[src/rtl/cond_unit_vp_if.sv]
// Execute-stage bundle for the condition unit: instruction controls in,
// gated strobes and flag/predication state out.
interface cond_unit_vp_if #(
  parameter int LANES  = 4,
  parameter int IT_MAX = 4
);
  localparam int CNT_W = $clog2(IT_MAX + 1);

  logic                 stall;
  logic                 flush;
  logic                 ValidE;
  logic [3:0]           CondE;
  logic [1:0]           FlagWriteE;
  logic [3:0]           ALUFlagsE;
  logic                 BranchE;
  logic                 PCSrcE;
  logic                 RegWriteE;
  logic                 MemWriteE;
  logic                 linkE;
  logic                 NoWrite;
  logic                 VecE;
  logic [4*LANES-1:0]   ALUFlagsVE;
  logic                 FlagWriteVE;
  logic                 RegWriteVE;
  logic                 MemWriteVE;
  logic                 ItStartE;
  logic [CNT_W-1:0]     ItLenE;
  logic [IT_MAX-1:0]    ItMaskE;

  logic [3:0]           Flags;
  logic [4*LANES-1:0]   FlagsV;
  logic                 RegWrite;
  logic                 MemWrite;
  logic                 PCSrc;
  logic                 link;
  logic                 BranchTakenE;
  logic [LANES-1:0]     LaneEnV;
  logic [LANES-1:0]     MemWriteV;
  logic                 ItActive;
  logic [CNT_W-1:0]     ItCount;

  modport master (
    output stall, flush, ValidE, CondE, FlagWriteE, ALUFlagsE, BranchE, PCSrcE,
           RegWriteE, MemWriteE, linkE, NoWrite, VecE, ALUFlagsVE, FlagWriteVE,
           RegWriteVE, MemWriteVE, ItStartE, ItLenE, ItMaskE,
    input  Flags, FlagsV, RegWrite, MemWrite, PCSrc, link, BranchTakenE,
           LaneEnV, MemWriteV, ItActive, ItCount
  );

  modport slave (
    input  stall, flush, ValidE, CondE, FlagWriteE, ALUFlagsE, BranchE, PCSrcE,
           RegWriteE, MemWriteE, linkE, NoWrite, VecE, ALUFlagsVE, FlagWriteVE,
           RegWriteVE, MemWriteVE, ItStartE, ItLenE, ItMaskE,
    output Flags, FlagsV, RegWrite, MemWrite, PCSrc, link, BranchTakenE,
           LaneEnV, MemWriteV, ItActive, ItCount
  );
endinterface

[src/rtl/cond_unit_vp.sv]
// Execute-stage condition unit: scalar + per-lane NZCV registers, ARM condition
// evaluation, strobe gating and IT-style predicated blocks.
module cond_unit_vp #(
  parameter int LANES  = 4,
  parameter int IT_MAX = 4
) (
  input  logic          clk,
  input  logic          reset,
  cond_unit_vp_if.slave bus
);
  localparam int CNT_W = $clog2(IT_MAX + 1);

  typedef enum logic {IT_IDLE, IT_ACTIVE} it_state_e;

  it_state_e          state_q, state_d;
  logic [3:0]         flags_q, flags_d;
  logic [4*LANES-1:0] flags_v_q, flags_v_d;
  logic [CNT_W-1:0]   cnt_q, cnt_d;
  logic [CNT_W-1:0]   len_q, len_d;
  logic [3:0]         base_q, base_d;
  logic [IT_MAX-1:0]  mask_q, mask_d;

  // Flag layout is {N,Z,C,V} from bit 3 down to bit 0.
  function automatic logic cond_pass(input logic [3:0] code, input logic [3:0] f);
    logic n, z, c, v;
    {n, z, c, v} = f;
    case (code)
      4'b0000: return z;
      4'b0001: return ~z;
      4'b0010: return c;
      4'b0011: return ~c;
      4'b0100: return n;
      4'b0101: return ~n;
      4'b0110: return v;
      4'b0111: return ~v;
      4'b1000: return c & ~z;
      4'b1001: return ~c | z;
      4'b1010: return n == v;
      4'b1011: return n != v;
      4'b1100: return ~z & (n == v);
      4'b1101: return z | (n != v);
      4'b1110: return 1'b1;
      default: return 1'b0;
    endcase
  endfunction

  logic              accept, exec, out_en, len_ok, then_slot, cond_ex, pc_src;
  logic [CNT_W-1:0]  slot;
  logic [3:0]        code;
  logic [LANES-1:0]  lane_ex, lane_en, lane_mw;

  assign accept = bus.ValidE & ~bus.stall & ~bus.flush;
  // Headers (valid, malformed or nested) never write anything.
  assign exec   = accept & ~bus.ItStartE;
  assign out_en = exec & reset;
  assign len_ok = (bus.ItLenE != '0) && (bus.ItLenE <= CNT_W'(IT_MAX));

  assign slot      = len_q - cnt_q;
  assign then_slot = |(mask_q & ({{(IT_MAX-1){1'b0}}, 1'b1} << slot));
  assign code      = (state_q == IT_ACTIVE) ? {base_q[3:1], base_q[0] ^ ~then_slot}
                                            : bus.CondE;
  assign cond_ex   = cond_pass(code, flags_q);
  assign pc_src    = exec & (bus.PCSrcE | bus.BranchE) & cond_ex;

  generate
    for (genvar gi = 0; gi < LANES; gi++) begin : g_lane
      assign lane_ex[gi] = bus.VecE & cond_pass(code, flags_v_q[4*gi +: 4]);
      assign lane_en[gi] = out_en & bus.RegWriteVE & lane_ex[gi];
      assign lane_mw[gi] = out_en & bus.MemWriteVE & lane_ex[gi];
    end
  endgenerate

  assign bus.RegWrite     = out_en & bus.RegWriteE & cond_ex & ~bus.NoWrite;
  assign bus.MemWrite     = out_en & bus.MemWriteE & cond_ex;
  assign bus.PCSrc        = pc_src & reset;
  assign bus.BranchTakenE = out_en & bus.BranchE & cond_ex;
  assign bus.link         = out_en & bus.linkE & cond_ex;
  assign bus.LaneEnV      = lane_en;
  assign bus.MemWriteV    = lane_mw;
  assign bus.Flags        = flags_q;
  assign bus.FlagsV       = flags_v_q;
  assign bus.ItCount      = cnt_q;
  assign bus.ItActive     = (state_q == IT_ACTIVE);

  always_comb begin
    flags_d   = flags_q;
    flags_v_d = flags_v_q;
    cnt_d     = cnt_q;
    len_d     = len_q;
    base_d    = base_q;
    mask_d    = mask_q;

    if (exec) begin
      if (bus.FlagWriteE[1] & cond_ex) flags_d[3:2] = bus.ALUFlagsE[3:2];
      if (bus.FlagWriteE[0] & cond_ex) flags_d[1:0] = bus.ALUFlagsE[1:0];
      for (int i = 0; i < LANES; i++) begin
        if (bus.FlagWriteVE & lane_ex[i]) flags_v_d[4*i +: 4] = bus.ALUFlagsVE[4*i +: 4];
      end
    end

    // Flush wins over stall so a held stage can still drop its block.
    if (bus.flush) begin
      cnt_d = '0;
    end else if (accept) begin
      if (state_q == IT_ACTIVE) begin
        cnt_d = pc_src ? '0 : cnt_q - CNT_W'(1);
      end else if (bus.ItStartE && len_ok) begin
        cnt_d  = bus.ItLenE;
        len_d  = bus.ItLenE;
        base_d = bus.CondE;
        mask_d = bus.ItMaskE;
      end
    end

    state_d = (cnt_d != '0) ? IT_ACTIVE : IT_IDLE;
  end

  always_ff @(posedge clk or negedge reset) begin
    if (!reset) begin
      state_q   <= IT_IDLE;
      flags_q   <= '0;
      flags_v_q <= '0;
      cnt_q     <= '0;
      len_q     <= '0;
      base_q    <= '0;
      mask_q    <= '0;
    end else begin
      state_q   <= state_d;
      flags_q   <= flags_d;
      flags_v_q <= flags_v_d;
      cnt_q     <= cnt_d;
      len_q     <= len_d;
      base_q    <= base_d;
      mask_q    <= mask_d;
    end
  end
endmodule

[src/flat_wrapper.sv]
// flat-port wrapper written by rule: the top's interface ports become plain ports
module cond_unit_vp_flat 
#(
  parameter int LANES  = 4,
  parameter int IT_MAX = 4
)
  (clk, reset, bus_stall, bus_flush, bus_ValidE, bus_CondE, bus_FlagWriteE, bus_ALUFlagsE, bus_BranchE, bus_PCSrcE, bus_RegWriteE, bus_MemWriteE, bus_linkE, bus_NoWrite, bus_VecE, bus_ALUFlagsVE, bus_FlagWriteVE, bus_RegWriteVE, bus_MemWriteVE, bus_ItStartE, bus_ItLenE, bus_ItMaskE, bus_Flags, bus_FlagsV, bus_RegWrite, bus_MemWrite, bus_PCSrc, bus_link, bus_BranchTakenE, bus_LaneEnV, bus_MemWriteV, bus_ItActive, bus_ItCount);
  cond_unit_vp_if #(.LANES(LANES), .IT_MAX(IT_MAX)) bus_i ();
  input  logic clk;
  input  logic reset;
  input wire logic [$bits(bus_i.stall)-1:0] bus_stall;
  input wire logic [$bits(bus_i.flush)-1:0] bus_flush;
  input wire logic [$bits(bus_i.ValidE)-1:0] bus_ValidE;
  input wire logic [$bits(bus_i.CondE)-1:0] bus_CondE;
  input wire logic [$bits(bus_i.FlagWriteE)-1:0] bus_FlagWriteE;
  input wire logic [$bits(bus_i.ALUFlagsE)-1:0] bus_ALUFlagsE;
  input wire logic [$bits(bus_i.BranchE)-1:0] bus_BranchE;
  input wire logic [$bits(bus_i.PCSrcE)-1:0] bus_PCSrcE;
  input wire logic [$bits(bus_i.RegWriteE)-1:0] bus_RegWriteE;
  input wire logic [$bits(bus_i.MemWriteE)-1:0] bus_MemWriteE;
  input wire logic [$bits(bus_i.linkE)-1:0] bus_linkE;
  input wire logic [$bits(bus_i.NoWrite)-1:0] bus_NoWrite;
  input wire logic [$bits(bus_i.VecE)-1:0] bus_VecE;
  input wire logic [$bits(bus_i.ALUFlagsVE)-1:0] bus_ALUFlagsVE;
  input wire logic [$bits(bus_i.FlagWriteVE)-1:0] bus_FlagWriteVE;
  input wire logic [$bits(bus_i.RegWriteVE)-1:0] bus_RegWriteVE;
  input wire logic [$bits(bus_i.MemWriteVE)-1:0] bus_MemWriteVE;
  input wire logic [$bits(bus_i.ItStartE)-1:0] bus_ItStartE;
  input wire logic [$bits(bus_i.ItLenE)-1:0] bus_ItLenE;
  input wire logic [$bits(bus_i.ItMaskE)-1:0] bus_ItMaskE;
  output wire logic [$bits(bus_i.Flags)-1:0] bus_Flags;
  output wire logic [$bits(bus_i.FlagsV)-1:0] bus_FlagsV;
  output wire logic [$bits(bus_i.RegWrite)-1:0] bus_RegWrite;
  output wire logic [$bits(bus_i.MemWrite)-1:0] bus_MemWrite;
  output wire logic [$bits(bus_i.PCSrc)-1:0] bus_PCSrc;
  output wire logic [$bits(bus_i.link)-1:0] bus_link;
  output wire logic [$bits(bus_i.BranchTakenE)-1:0] bus_BranchTakenE;
  output wire logic [$bits(bus_i.LaneEnV)-1:0] bus_LaneEnV;
  output wire logic [$bits(bus_i.MemWriteV)-1:0] bus_MemWriteV;
  output wire logic [$bits(bus_i.ItActive)-1:0] bus_ItActive;
  output wire logic [$bits(bus_i.ItCount)-1:0] bus_ItCount;
  assign bus_i.stall = bus_stall;
  assign bus_i.flush = bus_flush;
  assign bus_i.ValidE = bus_ValidE;
  assign bus_i.CondE = bus_CondE;
  assign bus_i.FlagWriteE = bus_FlagWriteE;
  assign bus_i.ALUFlagsE = bus_ALUFlagsE;
  assign bus_i.BranchE = bus_BranchE;
  assign bus_i.PCSrcE = bus_PCSrcE;
  assign bus_i.RegWriteE = bus_RegWriteE;
  assign bus_i.MemWriteE = bus_MemWriteE;
  assign bus_i.linkE = bus_linkE;
  assign bus_i.NoWrite = bus_NoWrite;
  assign bus_i.VecE = bus_VecE;
  assign bus_i.ALUFlagsVE = bus_ALUFlagsVE;
  assign bus_i.FlagWriteVE = bus_FlagWriteVE;
  assign bus_i.RegWriteVE = bus_RegWriteVE;
  assign bus_i.MemWriteVE = bus_MemWriteVE;
  assign bus_i.ItStartE = bus_ItStartE;
  assign bus_i.ItLenE = bus_ItLenE;
  assign bus_i.ItMaskE = bus_ItMaskE;
  assign bus_Flags = bus_i.Flags;
  assign bus_FlagsV = bus_i.FlagsV;
  assign bus_RegWrite = bus_i.RegWrite;
  assign bus_MemWrite = bus_i.MemWrite;
  assign bus_PCSrc = bus_i.PCSrc;
  assign bus_link = bus_i.link;
  assign bus_BranchTakenE = bus_i.BranchTakenE;
  assign bus_LaneEnV = bus_i.LaneEnV;
  assign bus_MemWriteV = bus_i.MemWriteV;
  assign bus_ItActive = bus_i.ItActive;
  assign bus_ItCount = bus_i.ItCount;
  cond_unit_vp #(.LANES(LANES), .IT_MAX(IT_MAX)) u_core (.clk(clk), .reset(reset), .bus(bus_i));
endmodule
[config.mk]
export PLATFORM = asap7
export DESIGN_NAME = cond_unit_vp_flat
export DESIGN_NICKNAME = d
export VERILOG_FILES = /design/src/rtl/cond_unit_vp_if.sv /design/src/rtl/cond_unit_vp.sv /design/src/flat_wrapper.sv
export SDC_FILE = /design/constraint.sdc
export NUM_CORES = 1
export LEC_CHECK = 0
export BUFFER_PORTS_ARGS = -buffer_cell BUFx2_ASAP7_75t_R
export CORE_MARGIN = 0.75
export CORE_UTILIZATION = 40
export CORNER = BC
export CTS_BUF_LIST = BUFx4_ASAP7_75t_R
export CTS_CLUSTER_DIAMETER = 50
export CTS_CLUSTER_SIZE = 28
export DETAILED_ROUTE_END_ITERATION = 8
export PLACE_DENSITY = 0.7
export RECOVER_POWER = 100
export SLEW_MARGIN = 20
export SYNTH_ARGS = -nofsm -noshare
export SYNTH_HDL_FRONTEND = slang
export SYNTH_SLANG_ARGS = --single-unit
[constraint.sdc]
# times in ps, capacitances in fF
create_clock -name clk -period 1100 [get_ports clk]
set_input_delay 55 -clock clk [delete_from_list [all_inputs] [get_ports clk]]
set_output_delay 55 -clock clk [all_outputs]
set_load 1 [all_outputs]
After elaboration in Yosys (flattened, before gate mapping)
Cells that the tools add are included.
- bits in registers: 35
- input port bits: 49
- logic and storage cells: 149
- add/sub/neg operators: 2
- equality and inequality tests: 24
- bitwise gates (word level): 85
- shift-type cells: 1
- muxes and demuxes: 12
- reduce and logical (&&, ||, !) cells: 13
- order comparisons: 1
- operators by type and width (operator ; number):
    one-hot mux 1 bit (15 select lines) ; 5
    AND 1 bit ; 46
    equality test 4 bit (second input constant) ; 7
    NOT 1 bit ; 26
    equality test 4 x 3 -> 1 bit (second input constant) ; 4
    two-way mux 3 bit ; 5
    AND reduction 2 bit ; 6
    bitwise OR 1 bit ; 11
    equality test 4 x 2 -> 1 bit (second input constant) ; 2
    nonzero test 3 bit ; 2
    equality test 1 bit ; 5
    inequality test 1 bit ; 5
    AND 4 bit ; 1
    equality test 4 x 1 -> 1 bit (second input constant) ; 1
    logical NOT 4 bit ; 1
    two-way mux 4 bit ; 1
    AND reduction 4 bit ; 1
    OR reduction 4 bit ; 1
    left shift 1 x 3 -> 4 bit (first input constant) ; 1
    <= comparator 3 bit (second input constant) ; 1
    subtractor 3 x 1 -> 3 bit (second input constant) ; 1
    subtractor 3 bit ; 1
    logical AND 1 bit ; 2
    two-way mux 1 bit ; 1
    XOR 1 bit ; 1

Logic depth before layout (Yosys ltp)
- depth in word-level cells: 16
- mapped depth: 16

Least setup slack after synthesis
No wires, ideal clock.
- kind: register to output
- from: register u_core.cnt_q[0], in the netlist u_core.bus.ItCount[0]
- to: output port bus_BranchTakenE
- setup slack: 673.8 ps
- data required time: 1045.0 ps
- buffers on the path: 2
- cell stages (with the launch flop): 15
- arrival time: 371.2 ps
- path through: DFFASRHQNx1 BUFx6f INVx1 NAND2x1 FAx1 INVx1 AO211x2 AOI211x1 OR3x2 AND2x2 OR4x1 OR3x1 BUFx6f AND3x1 AND2x2
- cells in the longest elaborated chain, start to end: 10
- elaborated cells between the ends (all ways): 24
- classes of those cells: add/sub: 1; eq/ne: 14; shift: 1; mux: 2; bitwise: 4; reduce/logical: 2
- RTL lines (element ; RTL line ; source):
    start: declaration ; cond_unit_vp.sv:18 ; logic [CNT_W-1:0] cnt_q, cnt_d;
    start signal: assignment ; cond_unit_vp.sv:131 ; cnt_q <= cnt_d;
    subtractor 3 bit * ; cond_unit_vp.sv:58 ; assign slot = len_q - cnt_q;
    left shift 1 x 3 -> 4 bit * ; cond_unit_vp.sv:59 ; assign then_slot = |(mask_q & ({{(IT_MAX-1){1'b0}}, 1'b1} << slot));
    AND 4 bit * ; cond_unit_vp.sv:59 ;
    OR reduction 4 bit * ; cond_unit_vp.sv:59 ;
    NOT 1 bit * ; cond_unit_vp.sv:60 ; assign code = (state_q == IT_ACTIVE) ? {base_q[3:1], base_q[0] ^ ~then_slot}
    XOR 1 bit * ; cond_unit_vp.sv:60 ;
    two-way mux 4 bit * ; cond_unit_vp.sv:60 ;
    equality test 4 bit, or another cell as far along ; cond_unit_vp.sv:27 ; case (code)
    one-hot mux 1 bit (15 select lines) * ; cond_unit_vp.sv:27 ;
    AND 1 bit * ; cond_unit_vp.sv:76 ; assign bus.BranchTakenE = out_en & bus.BranchE & cond_ex;
    end: declaration ; flat_wrapper.sv:37 ; output wire logic [$bits(bus_i.BranchTakenE)-1:0] bus_BranchTakenE;
Mark *: on every way between the ends. The rest lies on a longest branch, timed or not.

Final worst setup path
Ends and elaborated chain as after synthesis.

==> impl_metrics.ini <==
[status]
status = completed

[cts]
clkSinkCount = 35
numCtsBuffers = 5
post_cts.repair.setup_buffers = 0
cts_hold_buf = 0
tritoncts = done
clk_latency_ps = 42
htree_levels = 2
clk_pin_slew_ps = 17
post_cts_resized = 0
clockBufferDepth = 2
cts-root-buf = BUFx4

[sta]
rsz0062_at_grt = no
max_freq_mhz = 1770
finalSetupTns_ps = 0
worstMarginPinSlew_ps = 153
setup_viol_count_final = 0
hold_slack_ps = 24.0
drv_slew = 0
skew_ps = 2.46
hold_violations = 0
fin_crit_sh = 0.513
maxSlewHeadroom = 0.522
period_minus_slack_ps = 564

[pwr]
power.density_mw_per_mm2 = 5120
peakVddDrop_mv = 2.07
leakagePower_uw = 0.0325

[floorplan]
fp.coreArea_um2 = 118
dieWidth_um = 12.4
die_area_um2 = 155
die_y_um = 12.4
num_rows = 40
top_level_ports = 86
start_util = 0.407

[global_routing]
grt-ovfl-total = 0
grt_max_degree = 40
grt_first_pass_wirelength_mm = 1.79
grt_pass1_vias = 3897
grt_use_total = 0.0895

[worst_setup_path]
start_kind = flip-flop
cp_slowest_cell = DFFASRHQNx1
path_class = reg -> out
cp.arrival_ps = 509
cp.required_ps = 1045
cp-end-kind = output pin
r2r_slack_ps = 625
cpPeakStageDelay_ps = 65
crit_family = simple AND/OR/NAND/NOR gates
crit_chain = INVx1 -> NAND2x1 -> FAx1 -> INVx1 -> AO211x2 -> AOI211x1 -> OR3x1 -> OA211x2 -> AO21x1 -> OR3x1 -> AND3x1 -> AND2x2 -> BUFx2
cp_max_fo = 16
path_buf_inv = 3

[synth]
synth-async-reset-ratio = 1.00
yosysSeqAreaShare = 0.277
yosysUniqueCellTypes = 40
syn_area_per_cell_um2 = 0.125
synth_area_um2 = 48.0
synth-seq-cells = 35
netlist_instances = 384
synth_ff_type = DFFASRHQNx1
yosys_warnings = 1

[detailed_routing]
wl_m4_um = 131
wl_per_cell_um = 1.97
wirelength_mm = 1.13
ant_nets = 0
via_count = 4086
dr_wl_m3_um = 543
drc_errors = 0
vias_per_cell = 7.17
wl_m2_um = 407
drtIter0Drc = 115
dr.pass1.iters = 4

[final_layout]
final_cell_mix = 85 x BUFx2, 40 x AND3x1, 39 x INVx1, 35 x DFFASRHQNx1, 35 x TIEHIx1
diodes = 0
area_delta_synth_final_pct = 18.7
layout_commonest_cell = BUFx2
seqCellArea_um2 = 13.3
layout-drive-gt1-share = 0.373
fillCellCount = 629
nets = 539
multi_input_area_um2 = 31.2

[run]
maxCapViolCount = 0

[placed_design]
hpwlAfterDp_um = 877
gp_congestion = 0.569
portBuffers = 85

[min_path]
hp-class = in -> reg
## cell usage after synthesis (all sizes together) (4+ instances only)
| master | n | area (um2) |
|---|---|---|
| AND2 | 26 | 2.27 |
| AO211 | 4 | 0.933 |
| AO32 | 8 | 0.933 |
| AO22 | 4 | 0.525 |
| AO21 | 36 | 3.21 |
| NOR2 | 24 | 2.10 |
| XNOR2 | 10 | 1.63 |
| OA211 | 11 | 1.28 |
| AO221 | 6 | 0.875 |
| AND3 | 40 | 3.50 |
| OR4 | 5 | 0.510 |
| OR2 | 7 | 0.612 |
| NAND2 | 21 | 1.84 |
| OAI21 | 9 | 1.05 |
| BUF | 21 | 1.75 |
| DFFASRHQN | 35 | 13.3 |
| AND4 | 16 | 1.63 |
| INV | 39 | 1.71 |
| OA31 | 6 | 1.31 |
| OR3 | 12 | 1.06 |
| OA21 | 19 | 1.94 |
## sequential cells by signal (all words and copies together) (netlist names)
register,flops
u_core.base_q,4
u_core.bus.Flags,4
u_core.bus.FlagsV,16
u_core.bus.ItActive,1
u_core.bus.ItCount,3
u_core.len_q,3
u_core.mask_q,4
## power breakdown
| group | switching (uW) | internal [uW] | leakage (uW) |
|---|---|---|---|
| Combinational | 83.2 | 84.8 | 0.0279 |
| Clock | 16.8 | 13.6 | 0.000522 |
| Sequential | 23.8 | 69.4 | 0.00409 |
| Total | 124 | 168 | 0.0325 |
## metal layers
| layer | share of wire | track usage |
|---|---|---|
| M6 | 0 | 0 |
| M2 | 0.36 | 0.206 |
| M7 | 0 | 0 |
| M3 | 0.48 | 0.181 |
| M5 | 0.038 | 0.0237 |
| M4 | 0.12 | 0.0258 |
## cells by family (layout without fill, tap and decap cells)
| group | after synthesis | count (layout) | synth area share |
|---|---|---|---|
| flops | 35 | 35 | 0.277 |
| simple gates | 158 | 158 | 0.303 |
| xor+xnor | 13 | 13 | 0.0444 |
| buf+inv | 60 | 132 | 0.0721 |
| compound gates | 116 | 116 | 0.299 |
| other cells | 1 | 35 | 0.000912 |
| fa+ha+maj | 1 | 1 | 0.00426 |
## cell type report
cell class,instances,area share
well taps,80,0.0410
multi-input cells,288,0.548
clock inverters,2,0.00205
flip-flops and latches,35,0.233
repair buffers,85,0.109
tie cells,35,0.0269
clock buffers,6,0.0108
inverters,39,0.0300
## worst paths after layout
check                                      startpoint                    to  cells past startpoint
worst max-delay path            u_core.bus.ItCount[0]      bus_BranchTakenE                     13
worst max register to register  u_core.bus.ItCount[0]   u_core.bus.ItActive                     12
worst min register to register        u_core.len_q[1]       u_core.len_q[1]                      1
min in group asynchronous                       reset  u_core.bus.FlagsV[2]                      1
worst min-delay path                   bus_ItMaskE[3]      u_core.mask_q[3]                      2
max in group asynchronous                       reset       u_core.len_q[1]                      1
## per-stage QoR
| step | total power (uW) | setup slack (ps) | util | cells | instance area [um2] |
|---|---|---|---|---|---|
| CTS | 293 | 552 | 0.483 | 570 | 56.9 |
| floorplan | 233 | 674 | - | 418 | 49.4 |
| global placement | 261 | 610 | 0.477 | 562 | 56.2 |
| finish | 292 | 536 | 0.483 | 570 | 56.9 |
| global route | 304 | 519 | 0.483 | 570 | 56.9 |
| detailed placement | 263 | 599 | 0.477 | 562 | 56.2 |
(Power assumes the default switching activity.)
